--- src/rtl/stack_frame_ctrl.sv ---
// rtl/stack_frame_ctrl.sv - call-frame controller turning CALL/RETURN requests into operand-stack ops
//
// Purpose: accepts WebAssembly CALL/RETURN requests, sequences the operand stack through
// underflow get/set and index-reset ops, owns the current underflow limit (frame base)
// and keeps a private LIFO of saved frame bases.
//
// Ports:
//   clk, reset         clock, synchronous active-high reset
//   req_valid/ready    request handshake; req_op 0=CALL 1=RETURN; req_count = args/results
//   resp_valid         one-cycle completion pulse; resp_err 0=OK 1=BAD_COUNT 2=FRAME_OVF
//                      3=NO_FRAME/STACK_FAULT
//   stk_op/data/offset/new_index/limit   stack command side
//   stk_index/out/status                 stack response side (one cycle after the op)
//   frame_depth        number of live frames
//
// Optional feature macro STACK_FRAME_CTRL_WATERMARK_EN adds:
//   frame_depth_max    peak frame_depth since reset
//   overflow_seen      sticky flag, set on any FRAME_OVF response
//
// Shared stack op encoding:     0 NONE, 1 PUSH, 2 POP, 3 GET, 4 SET,
//                               5 UNDERFLOW_GET, 6 UNDERFLOW_SET, 7 INDEX_RESET
// Shared stack status encoding: 0 OK, 1 EMPTY, 2 FULL, 3 BAD_OFFSET, 4 BAD_INDEX

module stack_frame_ctrl #(
    parameter int WIDTH  = 32,
    parameter int DEPTH  = 7,
    parameter int FRAMES = 16
) (
    input  logic                      clk,
    input  logic                      reset,
    input  logic                      req_valid,
    output logic                      req_ready,
    input  logic                      req_op,
    input  logic [DEPTH:0]            req_count,
    output logic                      resp_valid,
    output logic [1:0]                resp_err,
    output logic [2:0]                stk_op,
    output logic [WIDTH-1:0]          stk_data,
    output logic [DEPTH:0]            stk_offset,
    output logic [DEPTH:0]            stk_new_index,
    output logic [DEPTH:0]            stk_limit,
    input  logic [DEPTH:0]            stk_index,
    input  logic [WIDTH-1:0]          stk_out,
    input  logic [2:0]                stk_status,
    output logic [$clog2(FRAMES):0]   frame_depth
`ifdef STACK_FRAME_CTRL_WATERMARK_EN
    ,
    output logic [$clog2(FRAMES):0]   frame_depth_max,
    output logic                      overflow_seen
`endif
);

    localparam int IW = DEPTH + 1;
    localparam int LW = $clog2(FRAMES);
    localparam int FW = LW + 1;

    localparam logic [2:0] OP_NONE  = 3'd0;
    localparam logic [2:0] OP_UGET  = 3'd5;
    localparam logic [2:0] OP_USET  = 3'd6;
    localparam logic [2:0] OP_IRST  = 3'd7;

    localparam logic [2:0] ST_BAD_OFFSET = 3'd3;
    localparam logic [2:0] ST_BAD_INDEX  = 3'd4;

    localparam logic [1:0] ERR_OK        = 2'd0;
    localparam logic [1:0] ERR_BAD_COUNT = 2'd1;
    localparam logic [1:0] ERR_FRAME_OVF = 2'd2;
    localparam logic [1:0] ERR_FAULT     = 2'd3;

    typedef enum logic [2:0] {
        S_IDLE, S_CALL, S_RET_GET, S_RET_CAP, S_RET_SET, S_RET_RST, S_RET_CHK, S_RESP
    } state_t;

    state_t             state_q;
    logic               req_ready_q;
    logic               resp_valid_q;
    logic [1:0]         resp_err_q;
    logic [2:0]         stk_op_q;
    logic [WIDTH-1:0]   stk_data_q;
    logic [IW-1:0]      stk_offset_q;
    logic [IW-1:0]      stk_new_index_q;
    logic [IW-1:0]      stk_limit_q;
    logic [FW-1:0]      frame_depth_q;
    logic [IW-1:0]      cnt_q;
    logic [IW-1:0]      src_q;
    logic [IW-1:0]      i_q;
    logic [IW-1:0]      lifo_q [FRAMES];
`ifdef STACK_FRAME_CTRL_WATERMARK_EN
    logic [FW-1:0]      depth_max_q;
    logic               overflow_seen_q;
`endif

    // CALL: new base is stk_index - C; borrow means fewer values than arguments.
    logic [IW-1:0] call_base;
    logic          call_bad;
    assign call_base = stk_index - cnt_q;
    assign call_bad  = (stk_index < cnt_q) || (call_base < stk_limit_q);

    // RETURN entry checks use the request directly: the stack is idle at acceptance,
    // so stk_index is the value the copy loop will work against.
    logic [IW-1:0] ret_span;
    logic [IW-1:0] ret_src;
    logic          ret_bad;
    logic          ret_skip;
    assign ret_span = stk_index - stk_limit_q;
    assign ret_src  = stk_index - req_count;
    assign ret_bad  = (stk_index < stk_limit_q) || (ret_span < req_count);
    // Nothing to move when there are no results or they already sit at the base.
    assign ret_skip = (req_count == '0) || (ret_src == stk_limit_q);

    logic [IW-1:0] i_next;
    logic [FW-1:0] depth_inc;
    logic [FW-1:0] depth_dec;
    assign i_next    = i_q + 1'b1;
    assign depth_inc = frame_depth_q + 1'b1;
    assign depth_dec = frame_depth_q - 1'b1;

    // Outputs are registered and set on the transition into the state that owns them,
    // so an op is on the bus during its named state and its result is seen one state later.
    always_ff @(posedge clk) begin
        if (reset) begin
            state_q         <= S_IDLE;
            req_ready_q     <= 1'b1;
            resp_valid_q    <= 1'b0;
            resp_err_q      <= ERR_OK;
            stk_op_q        <= OP_NONE;
            stk_data_q      <= '0;
            stk_offset_q    <= '0;
            stk_new_index_q <= '0;
            stk_limit_q     <= '0;
            frame_depth_q   <= '0;
            cnt_q           <= '0;
            src_q           <= '0;
            i_q             <= '0;
`ifdef STACK_FRAME_CTRL_WATERMARK_EN
            depth_max_q     <= '0;
            overflow_seen_q <= 1'b0;
`endif
        end else begin
            stk_op_q     <= OP_NONE;
            resp_valid_q <= 1'b0;
            case (state_q)
                S_IDLE: begin
                    if (req_valid && req_ready_q) begin
                        req_ready_q <= 1'b0;
                        cnt_q       <= req_count;
                        if (!req_op) begin
                            state_q <= S_CALL;
                        end else if (frame_depth_q == '0) begin
                            resp_err_q <= ERR_FAULT;
                            state_q    <= S_RESP;
                        end else if (ret_bad) begin
                            resp_err_q <= ERR_BAD_COUNT;
                            state_q    <= S_RESP;
                        end else begin
                            src_q <= ret_src;
                            i_q   <= '0;
                            if (ret_skip) begin
                                stk_op_q        <= OP_IRST;
                                stk_new_index_q <= stk_limit_q + req_count;
                                state_q         <= S_RET_RST;
                            end else begin
                                stk_op_q     <= OP_UGET;
                                stk_offset_q <= ret_src;
                                state_q      <= S_RET_GET;
                            end
                        end
                    end
                end
                S_CALL: begin
                    if (call_bad) begin
                        resp_err_q <= ERR_BAD_COUNT;
                    end else if (frame_depth_q == FW'(FRAMES)) begin
                        resp_err_q <= ERR_FRAME_OVF;
`ifdef STACK_FRAME_CTRL_WATERMARK_EN
                        overflow_seen_q <= 1'b1;
`endif
                    end else begin
                        lifo_q[frame_depth_q[LW-1:0]] <= stk_limit_q;
                        frame_depth_q <= depth_inc;
                        stk_limit_q   <= call_base;
                        resp_err_q    <= ERR_OK;
`ifdef STACK_FRAME_CTRL_WATERMARK_EN
                        if (depth_inc > depth_max_q) begin
                            depth_max_q <= depth_inc;
                        end
`endif
                    end
                    state_q <= S_RESP;
                end
                S_RET_GET: begin
                    state_q <= S_RET_CAP;
                end
                S_RET_CAP: begin
                    if (stk_status == ST_BAD_OFFSET) begin
                        resp_err_q <= ERR_FAULT;
                        state_q    <= S_RESP;
                    end else begin
                        stk_op_q     <= OP_USET;
                        stk_offset_q <= stk_limit_q + i_q;
                        stk_data_q   <= stk_out;
                        state_q      <= S_RET_SET;
                    end
                end
                S_RET_SET: begin
                    i_q <= i_next;
                    if (i_next < cnt_q) begin
                        stk_op_q     <= OP_UGET;
                        stk_offset_q <= src_q + i_next;
                        state_q      <= S_RET_GET;
                    end else begin
                        stk_op_q        <= OP_IRST;
                        stk_new_index_q <= stk_limit_q + cnt_q;
                        state_q         <= S_RET_RST;
                    end
                end
                S_RET_RST: begin
                    state_q <= S_RET_CHK;
                end
                S_RET_CHK: begin
                    if (stk_status == ST_BAD_INDEX) begin
                        resp_err_q <= ERR_FAULT;
                    end else begin
                        stk_limit_q   <= lifo_q[depth_dec[LW-1:0]];
                        frame_depth_q <= depth_dec;
                        resp_err_q    <= ERR_OK;
                    end
                    state_q <= S_RESP;
                end
                S_RESP: begin
                    resp_valid_q <= 1'b1;
                    req_ready_q  <= 1'b1;
                    state_q      <= S_IDLE;
                end
                default: begin
                    req_ready_q <= 1'b1;
                    state_q     <= S_IDLE;
                end
            endcase
        end
    end

    assign req_ready     = req_ready_q;
    assign resp_valid    = resp_valid_q;
    assign resp_err      = resp_err_q;
    assign stk_op        = stk_op_q;
    assign stk_data      = stk_data_q;
    assign stk_offset    = stk_offset_q;
    assign stk_new_index = stk_new_index_q;
    assign stk_limit     = stk_limit_q;
    assign frame_depth   = frame_depth_q;
`ifdef STACK_FRAME_CTRL_WATERMARK_EN
    assign frame_depth_max = depth_max_q;
    assign overflow_seen   = overflow_seen_q;
`endif

endmodule

--- config.mk ---
export PLATFORM = ihp-sg13g2
export DESIGN_NAME = stack_frame_ctrl
export DESIGN_NICKNAME = d
export VERILOG_FILES = /design/src/rtl/stack_frame_ctrl.sv
export SDC_FILE = /design/constraint.sdc
export NUM_CORES = 1
export LEC_CHECK = 0
export BUFFER_PORTS_ARGS = -buffer_cell sg13g2_buf_2
export CORE_UTILIZATION = 61
export DETAILED_ROUTE_END_ITERATION = 8
export PLACE_DENSITY = 0.93
export SYNTH_ARGS = -nofsm -noshare
export SYNTH_HDL_FRONTEND = slang
export SYNTH_SLANG_ARGS = --single-unit
--- constraint.sdc ---
create_clock -name clk -period 2.5 [get_ports clk]
set_input_delay 0 -clock clk [delete_from_list [all_inputs] [get_ports clk]]
set_output_delay 0 -clock clk [all_outputs]
set_load 0.05 [all_outputs]
==> results.ini, run 1 <==
[status]
status = complete, no violations

[detailed_routing]
wl_metal3_mm = 22.6
wl_mm = 59.3
wl_metal2_mm = 30.9
wl_per_cell_um = 30.2
ant_nets = 0
wl_metal4_mm = 5.74
drc = 0
drtPass1Iterations = 5
routed_via_density = 6.69
vias = 13100
drt_iter0_drc = 1178

[worst_setup_path]
critical_path_class = register to register
critPathLaunch = stk_limit[0]
cp.arrival_ns = 2.58
rr_worst_depth = 13
endpoint_kind = register
required_ns = 2.67
start_kind = register
r2r-end = stk_limit[4]
r2r_start = stk_limit[0]
crit_end = stk_limit[4]
worstPathMaxFanout = 8
r2r_slack_ns = 0.09

[place]
pre_cts_slack_ns = -0.141
port_buffers = 122
dp_hpwl_mm = 43.5
gp_congestion = 0.526

[clock_network]
cts_buffers = 33
h-tree-depth = 2
cts_max_path_buffers = 3
clockRootBuffer = buf_8
clk_pin_slew_ns = 0.03
clk_latency_ns = 0.31
cts_tree = done
clock-sinks = 223

[power]
pwr_density_cell_nw_per_um2 = 397
leakage_nw = 952
irDropWorstVdd_v = 0.00989
total_power_mw = 12.1

[run]
max-cap-violations = 0

[final_layout]
syn_to_final_growth_pct = 15.7
num_antenna_cells = 0
finalNetCount = 2018
final_cell_mix = dfrbpq_1, tiehi, mux2_1, nand2_1, buf_1
drive_above_1_share = 0.0968

[sta]
clock.fmax_mhz = 415
finalCritPeriodShare = 0.964
setup_slack_ns = 0.0891
hold_viol = 0
fin_crit_ns = 2.41
drv_fanout = 0
maxSlewViolCount = 0
slew_headroom = 0.739
whs_ns = 0.0314
tightest_slew_ns = 0.655
finalSetupViolCount = 0
finClkSkew_ns = 0.0116

[grt]
grt-ovfl-total = 0
grt_max_degree = 9
antenna_found_initial = 0
grt_pass1_vias = 12500
grtUsageTotal = 0.130
grt_pass1_wl_mm = 90.3

[floorplanning]
start_util = 0.622
fp.dieH_um = 243
io_pins = 123
rows = 54
tapCellCount = 0
fp.dieW_um = 243
coreArea_um2 = 42200
dieArea_um2 = 58800

[synth]
synth_top_area_frac = 0.416
ys_seq_area_frac = 0.416
syn_area_um2 = 26300
syn_area_per_cell_um2 = 16.6
synth_cells = 1584
ys_warn_count = 1
synth_area_leaders = dfrbpq_1, mux2_1, mux4_1
ys_types = 37
yosysTopAreaCell = dfrbpq_1
ys_ff_latch = 223

[min_path]
worstHoldPathType = primary input to register

[final cells by class]
| type | instances | area (µm²) |
|---|---|---|
| sequential | 223 | 10900 |
| multi-input combinational | 1120 | 13200 |
| inverter | 41 | 223 |
| fill | 1752 | 11800 |
| clock inverter | 1 | 5.44 |
| clock buffer | 33 | 1390 |
| timing repair buffer | 321 | 3020 |
| tie | 223 | 1620 |
[cells by family (layout without fill, tap and decap cells)]
| group | Yosys count | count (layout) | synth area share |
|---|---|---|---|
| xor+xnor | 73 | 73 | 0.0403 |
| buf+inv | 240 | 396 | 0.0814 |
| compound gates | 276 | 276 | 0.108 |
| simple gates | 562 | 562 | 0.187 |
| other cells | 1 | 223 | 0.000276 |
| mux | 209 | 209 | 0.167 |
| flops | 223 | 223 | 0.416 |
[Yosys cell counts (all sizes together)]
cell / count
nand3: 21
or3: 16
nand2b: 53
nand3b: 3
and4: 11
nand2: 158
a221oi: 41
and2: 30
o21ai: 80
inv: 41
xnor2: 65
nor2b: 62
mux4: 30
or4: 8
and3: 8
tiehi: 1
buf: 199
a22oi: 20
nor3: 34
nor2: 110
a21oi: 113
nand4: 15
nor4: 21
dfrbpq: 223
or2: 12
xor2: 8
a21o: 22
mux2: 179
[layer usage]
layer	GRT usage	share of wire	vias to the layer above
Metal5	0	0.00067	-
Metal4	0.0123	0.097	16
Metal3	0.175	0.38	838
Metal2	0.353	0.52	6068
Metal1	-	-	6197
[how the worst min path moves through the flow]
stage	startpoint	to	slack [ns]	cells past startpoint
floorplan	stk_out[0]	stk_data[0]	0.11	2
global placement	stk_out[21]	stk_data[21]	0.17	3
detailed placement	stk_out[3]	stk_data[3]	0.18	3
CTS	req_valid	req_ready	0.02	4
global route	req_valid	req_ready	0.02	4
finish	req_valid	req_ready	0.03	4
[repair_timing]
action | 4_1_cts | 5_1_grt
pin swaps | 3 | 5
endpoints found under the hold margin | 43 | 0
gates resized for setup | 0 | 11
endpoints found under the setup margin | 42 | 112
hold buffers | 41 | 0
setup buffers | 8 | 7
[worst max-delay path: stages (launching register included)]
cell	delay, ns
dfrbpq_1	0.27
nand2b_1	0.12
buf_1	0.14
nand2b_1	0.06
a21oi_1	0.09
o21ai_1	0.12
nand4_1	0.22
a21oi_1	0.19
a221oi_1	0.15
or4_1	0.32
buf_4	0.13
a21oi_1	0.09
buf_1	0.17
mux2_1	0.21
[where the power goes]
group	switching, mW	internal (mW)
Clock	1.02	1.77
Sequential	0.186	5.30
Combinational	2.24	1.56
[flip-flops by register name (all words and copies together), names as in the netlist]
signal and count:
resp_err 2, stk_offset 8, stk_op 3, resp_valid 1
stk_data 32, stk_limit 8, stk_new_index 8, req_ready 1
state_q 3, i_q 8, cnt_q 8, src_q 8
frame_depth 5, lifo_q 128
[through the flow]
step | std cells | TNS (ns) | cell area (µm²) | util
after floorplan | 1806 | 0 | 27900 | -
after global placement | 1872 | 0 | 28100 | 0.666
after detailed placement | 1872 | -2.82 | 28100 | 0.666
after CTS | 1955 | 0 | 30300 | 0.717
after global routing | 1962 | -0.0279 | 30400 | 0.720
final | 1962 | 0 | 30400 | 0.720
Note: power is estimated with default switching activity, not from simulation.
==> run 2: changes to the inputs <==
Settings changed: CORE_UTILIZATION 61 to 35, PLACE_DENSITY 0.93 to 0.62.
==> run 2 against run 1 <==
  * Register-to-register slack better by 0.02 ns
  * Count of clock-buffer cells in the layout is the same
  * Setup slack better by 0.023 ns
  * Sequential power barely moved
  * Worst hold slack improved by 0.061 ns
  * Sequential share of layout area is 0.38 points lower
  * Routed wire length decreased by 1.8%
  * Clock power about the same
  * Clock skew grew 0.0095 ns
  * Fmax grew 0.95%
  * Utilization fell by 31 points
  * Global-route usage shrank 5.3 points
==> results.ini, run 2 (synthesis gave the netlist of run 1 again) <==
[place]
placed_cells = 1903
placed_cell_area_um2 = 28500
dp_hpwl_mm = 44.9
port_buffers = 122
gp_congestion = 0.479

[sta]
slew_headroom = 0.716
tightest_slew_ns = 0.711
maxSlewViolCount = 0
finClkSkew_ns = 0.0211
clock.fmax_mhz = 419
rsz0062_at_grt = true
finalCritPeriodShare = 0.955
drv_fanout = 0
hold_viol = 0
finalSetupViolCount = 0
fin_crit_ns = 2.39

[clock_network]
h-tree-depth = 2
cts_tree = done
clockRootBuffer = buf_8
cts_buffers = 33
cts_max_path_buffers = 3
clk_pin_slew_ns = 0.03
clock-sinks = 223
clk_latency_ns = 0.32

[power]
combPwrFrac = 0.316
pwr_density_cell_nw_per_um2 = 394
irDropWorstVdd_v = 0.0202
total_power_mw = 12.1
seq_power_share = 0.452
intPower_mw = 8.67
leakage_nw = 2880
switching_share = 0.283
power_frac_clock = 0.232
p_switching_mw = 3.43

[min_path]
holdPathStages = 4
worstHoldPathType = primary input to register
min_to = cnt_q[0]
min_from = req_count[0]

[detailed_routing]
drtPass1Iterations = 5
wl_per_cell_um = 29.3
drt_iter0_drc = 685
ant_nets = 0
routed_via_density = 6.15
vias = 12200
drc = 0
wl_mm = 58.3

[final_layout]
finalNetCount = 2044
final_cell_mix = dfrbpq_1, tiehi, mux2_1, nand2_1, buf_1
num_antenna_cells = 0
stdcell_count = 1988
largest_reg_flops = 128
final_cell_area_um2 = 30700
drive_above_1_share = 0.103
syn_to_final_growth_pct = 16.9

[run]
max-cap-violations = 0

[worst_setup_path]
r2r_slack_ns = 0.11
critical_path_class = register to register
endpoint_kind = register
r2r_start = cnt_q[0]
r2r-end = lifo_q[5][2]
rr_worst_depth = 14
start_kind = register
cp.arrival_ns = 2.57
worstPathMaxFanout = 8
required_ns = 2.68

[grt]
grtUsageTotal = 0.0775
grt_pass1_wl_mm = 87.3
grt_max_degree = 9
grt_pass1_vias = 12300
antenna_found_initial = 0
grt-ovfl-total = 0

[floorplanning]
rows = 72
coreArea_um2 = 74500
tapCellCount = 0
fp.dieH_um = 309
fp.dieW_um = 309
io_pins = 123
dieArea_um2 = 95500
start_util = 0.353

[status]
status = complete, no violations

==> run 2: area by class of cell <==
type                       instances  area [µm²]
fill                            4589       43700
multi-input combinational       1120       13200
sequential                       223       10900
timing repair buffer             347        3310
tie                              223        1620
clock buffer                      33        1390
inverter                          41         225
clock inverter                     1        5.44
==> run 2: what timing repair did <==
item	CTS	global route
cloned	0	0
hold endpoints to repair	44	0
gates resized for setup	2	13
pin swaps	1	2
setup buffers	1	8
endpoints found under the setup margin	30	116
hold buffers	42	0
==> run 2: per-layer routing <==
metal	GRT usage	wire [µm]	vias up
Metal5	0	0	-
Metal4	0.00271	2590	0
Metal3	0.124	25700	371
Metal2	0.190	30000	5610
Metal1	-	-	6240
==> run 2: power by group through the flow <==
stage	logic, mW	clock network [mW]	registers, mW
6_report	3.82	2.81	5.48
5_1_grt	4.15	2.98	5.51
2_1_floorplan	2.66	0	5.68
3_3_place_gp	3.69	0	5.51
4_1_cts	3.79	2.86	5.48
3_5_place_dp	3.72	0	5.52
==> run 2: critical path, cell delays in order, from the launching register on <==
cell	delay, ns
dfrbpq_1	0.20
nor2b_2	0.12
a221oi_1	0.21
buf_1	0.12
nor2_1	0.06
a221oi_1	0.16
nand4_1	0.17
a21oi_2	0.12
a221oi_1	0.12
nor4_1	0.21
buf_2	0.15
buf_1	0.12
or4_1	0.12
buf_2	0.17
mux2_1	0.20
==> run 2: stage by stage <==
step | setup TNS, ns | utilization | setup WS [ns] | hold WS (ns)
floorplan | 0 | - | 0.388 | 0.106
CTS | 0 | 0.411 | 0.0230 | 0.0521
global placement | -0.436 | 0.382 | -0.0701 | 0.171
global route | -0.0193 | 0.413 | -0.00841 | 0.0602
detailed placement | -0.783 | 0.382 | -0.0824 | 0.176
finish | 0 | 0.413 | 0.112 | 0.0921
==> run 2: how the worst max path moves through the flow <==
stage	slack [ns]	from	end	depth (start not counted)
4_1_cts	0.02	cnt_q[0]	lifo_q[10][4]	12
2_1_floorplan	0.39	stk_limit[0]	stk_offset[7]	15
3_3_place_gp	-0.07	stk_limit[0]	stk_offset[1]	12
5_1_grt	-0.008	stk_limit[0]	stk_offset[1]	13
3_5_place_dp	-0.08	stk_limit[0]	stk_offset[1]	12
6_report	0.11	cnt_q[0]	lifo_q[5][2]	14
==> run 3: changes to the inputs <==
Settings changed: SETUP_SLACK_MARGIN from default to 0.5.
==> run 3 against run 2 <==
  * Final cell count increased by 2.1%
  * Routed wire length increased by 3.4%
  * Via count increased by 2.8%
==> results.ini, run 3 (synthesis gave the netlist of run 1 again) <==
[floorplanning]
coreArea_um2 = 74500
fp.dieH_um = 309
rows = 72
dieArea_um2 = 95500
start_util = 0.353
fp.dieW_um = 309
io_pins = 123
tapCellCount = 0

[status]
status = complete, no violations

[final_layout]
layout_commonest_cell = tiehi
largest_reg_flops = 128
syn_to_final_growth_pct = 20.0
multiInputGateArea_um2 = 13300
stdcell_count = 2030
finalNetCount = 2086
fill_cells = 4503
drive_above_1_share = 0.127
final_cell_mix = tiehi, dfrbpq_1, mux2_1, buf_1, nand2_1
num_antenna_cells = 0
ff_latch_area_um2 = 10900

[sta]
finClkSkew_ns = 0.0198
rsz0062_at_grt = true
slew_headroom = 0.755
drv_fanout = 0
tns_ns = 0
hold_viol = 0
tightest_slew_ns = 0.614
clock.fmax_mhz = 442
finalSetupViolCount = 0
finalCritPeriodShare = 0.905
fin_crit_ns = 2.26
maxSlewViolCount = 0

[place]
port_buffers = 122
placed_cells = 1886
dp_hpwl_mm = 45.6
gp_congestion = 0.476

[detailed_routing]
routed_via_density = 6.19
drc = 0
vias = 12600
wl_per_cell_um = 29.7
drtPass1Iterations = 5
ant_nets = 0
wl_mm = 60.2
drt_iter0_drc = 835

[worst_setup_path]
worstPathMaxFanout = 5
endpoint_kind = register
critPathMaxStageDelay_ns = 0.30
critical_path_class = register to register
cp_slowest_cell = or4_1
required_ns = 2.69
cp.arrival_ns = 2.45
path_cells = nor2b_2 -> a221oi_1 -> buf_2 -> o21ai_1 -> buf_1 -> nand3_1 -> nand4_1 -> o21ai_1 -> a221oi_1 -> or4_1 -> buf_2 -> buf_8 -> buf_4 -> a22oi_1 -> mux2_1
rr_worst_depth = 15
start_kind = register

[clock_network]
h-tree-depth = 2
cts_buffers = 33
cts_tree = done
cts_max_path_buffers = 3
clockRootBuffer = buf_8
clock-sinks = 223
clk_pin_slew_ns = 0.03
clk_latency_ns = 0.32

[grt]
grt_pass1_vias = 12600
grt_max_degree = 9
grt_pass1_wl_mm = 90.3
grt-ovfl-total = 0
grtUsageTotal = 0.0802
antenna_found_initial = 0

[power]
irDropWorstVdd_v = 0.0111
leakage_nw = 2860
pwr_density_cell_nw_per_um2 = 398

[min_path]
worstHoldPathType = primary input to register
holdPathStages = 3

[run]
max-cap-violations = 0

==> run 3: metrics by stage <==
stage	hold WS, ns	power (mW)	worst slack [ns]	util	cell area (µm²)
CTS	0.0136	12.4	0.318	0.419	31200
finish	0.0299	12.5	0.238	0.424	31500
detailed placement	0.176	9.24	-0.0785	0.380	28300
global route	0.0345	13.1	0.129	0.424	31500
global placement	0.172	9.19	-0.0609	0.380	28300
floorplan	0.106	8.34	0.501	-	27900
==> run 3: worst max-delay path, delay by kind of cell, from the launching register on <==
family                 cells  cell delay [ns]
AND/OR/NAND/NOR            4             0.60
multiplexers               1             0.19
AO/OA/AOI/OAI              5             0.64
buffers and inverters      5             0.51
flip-flops                 1             0.19
==> run 3: final cells by class <==
type / count / share of cell area
multi-input cells: 1120 / 0.423
flip-flops and latches: 223 / 0.347
repair buffers: 389 / 0.127
tie cells: 223 / 0.0513
clock buffers: 33 / 0.0440
inverters: 41 / 0.00742
clock inverters: 1 / 0.000173
==> run 3: repair_timing <==
item,CTS,global route
setup endpoints to repair,181,181
pin swaps,51,28
hold buffers,41,0
setup buffers,49,20
hold endpoints to repair,43,0
gates resized for setup,64,25
==> run 3: report_power, final <==
group / internal [mW] / switching, mW
combinational: 1.89 / 2.35
sequential: 5.30 / 0.177
clock: 1.77 / 1.04
total: 8.96 / 3.57
==> run 3: final timing paths <==
check | startpoint | to | slack, ns
worst min register to register | stk_data[28] | stk_data[28] | 0.30
worst min-delay path | reset | frame_depth[2] | 0.03
worst max register to register | cnt_q[0] | frame_depth[2] | 0.24
worst max-delay path | cnt_q[0] | frame_depth[2] | 0.24
==> run 3: per-layer routing <==
metal	track usage	vias to the layer above	routed length, µm
Metal1	-	6332	-
Metal2	0.199	5785	30900
Metal3	0.126	449	26400
Metal4	0.00276	2	2950
Metal5	0	-	15
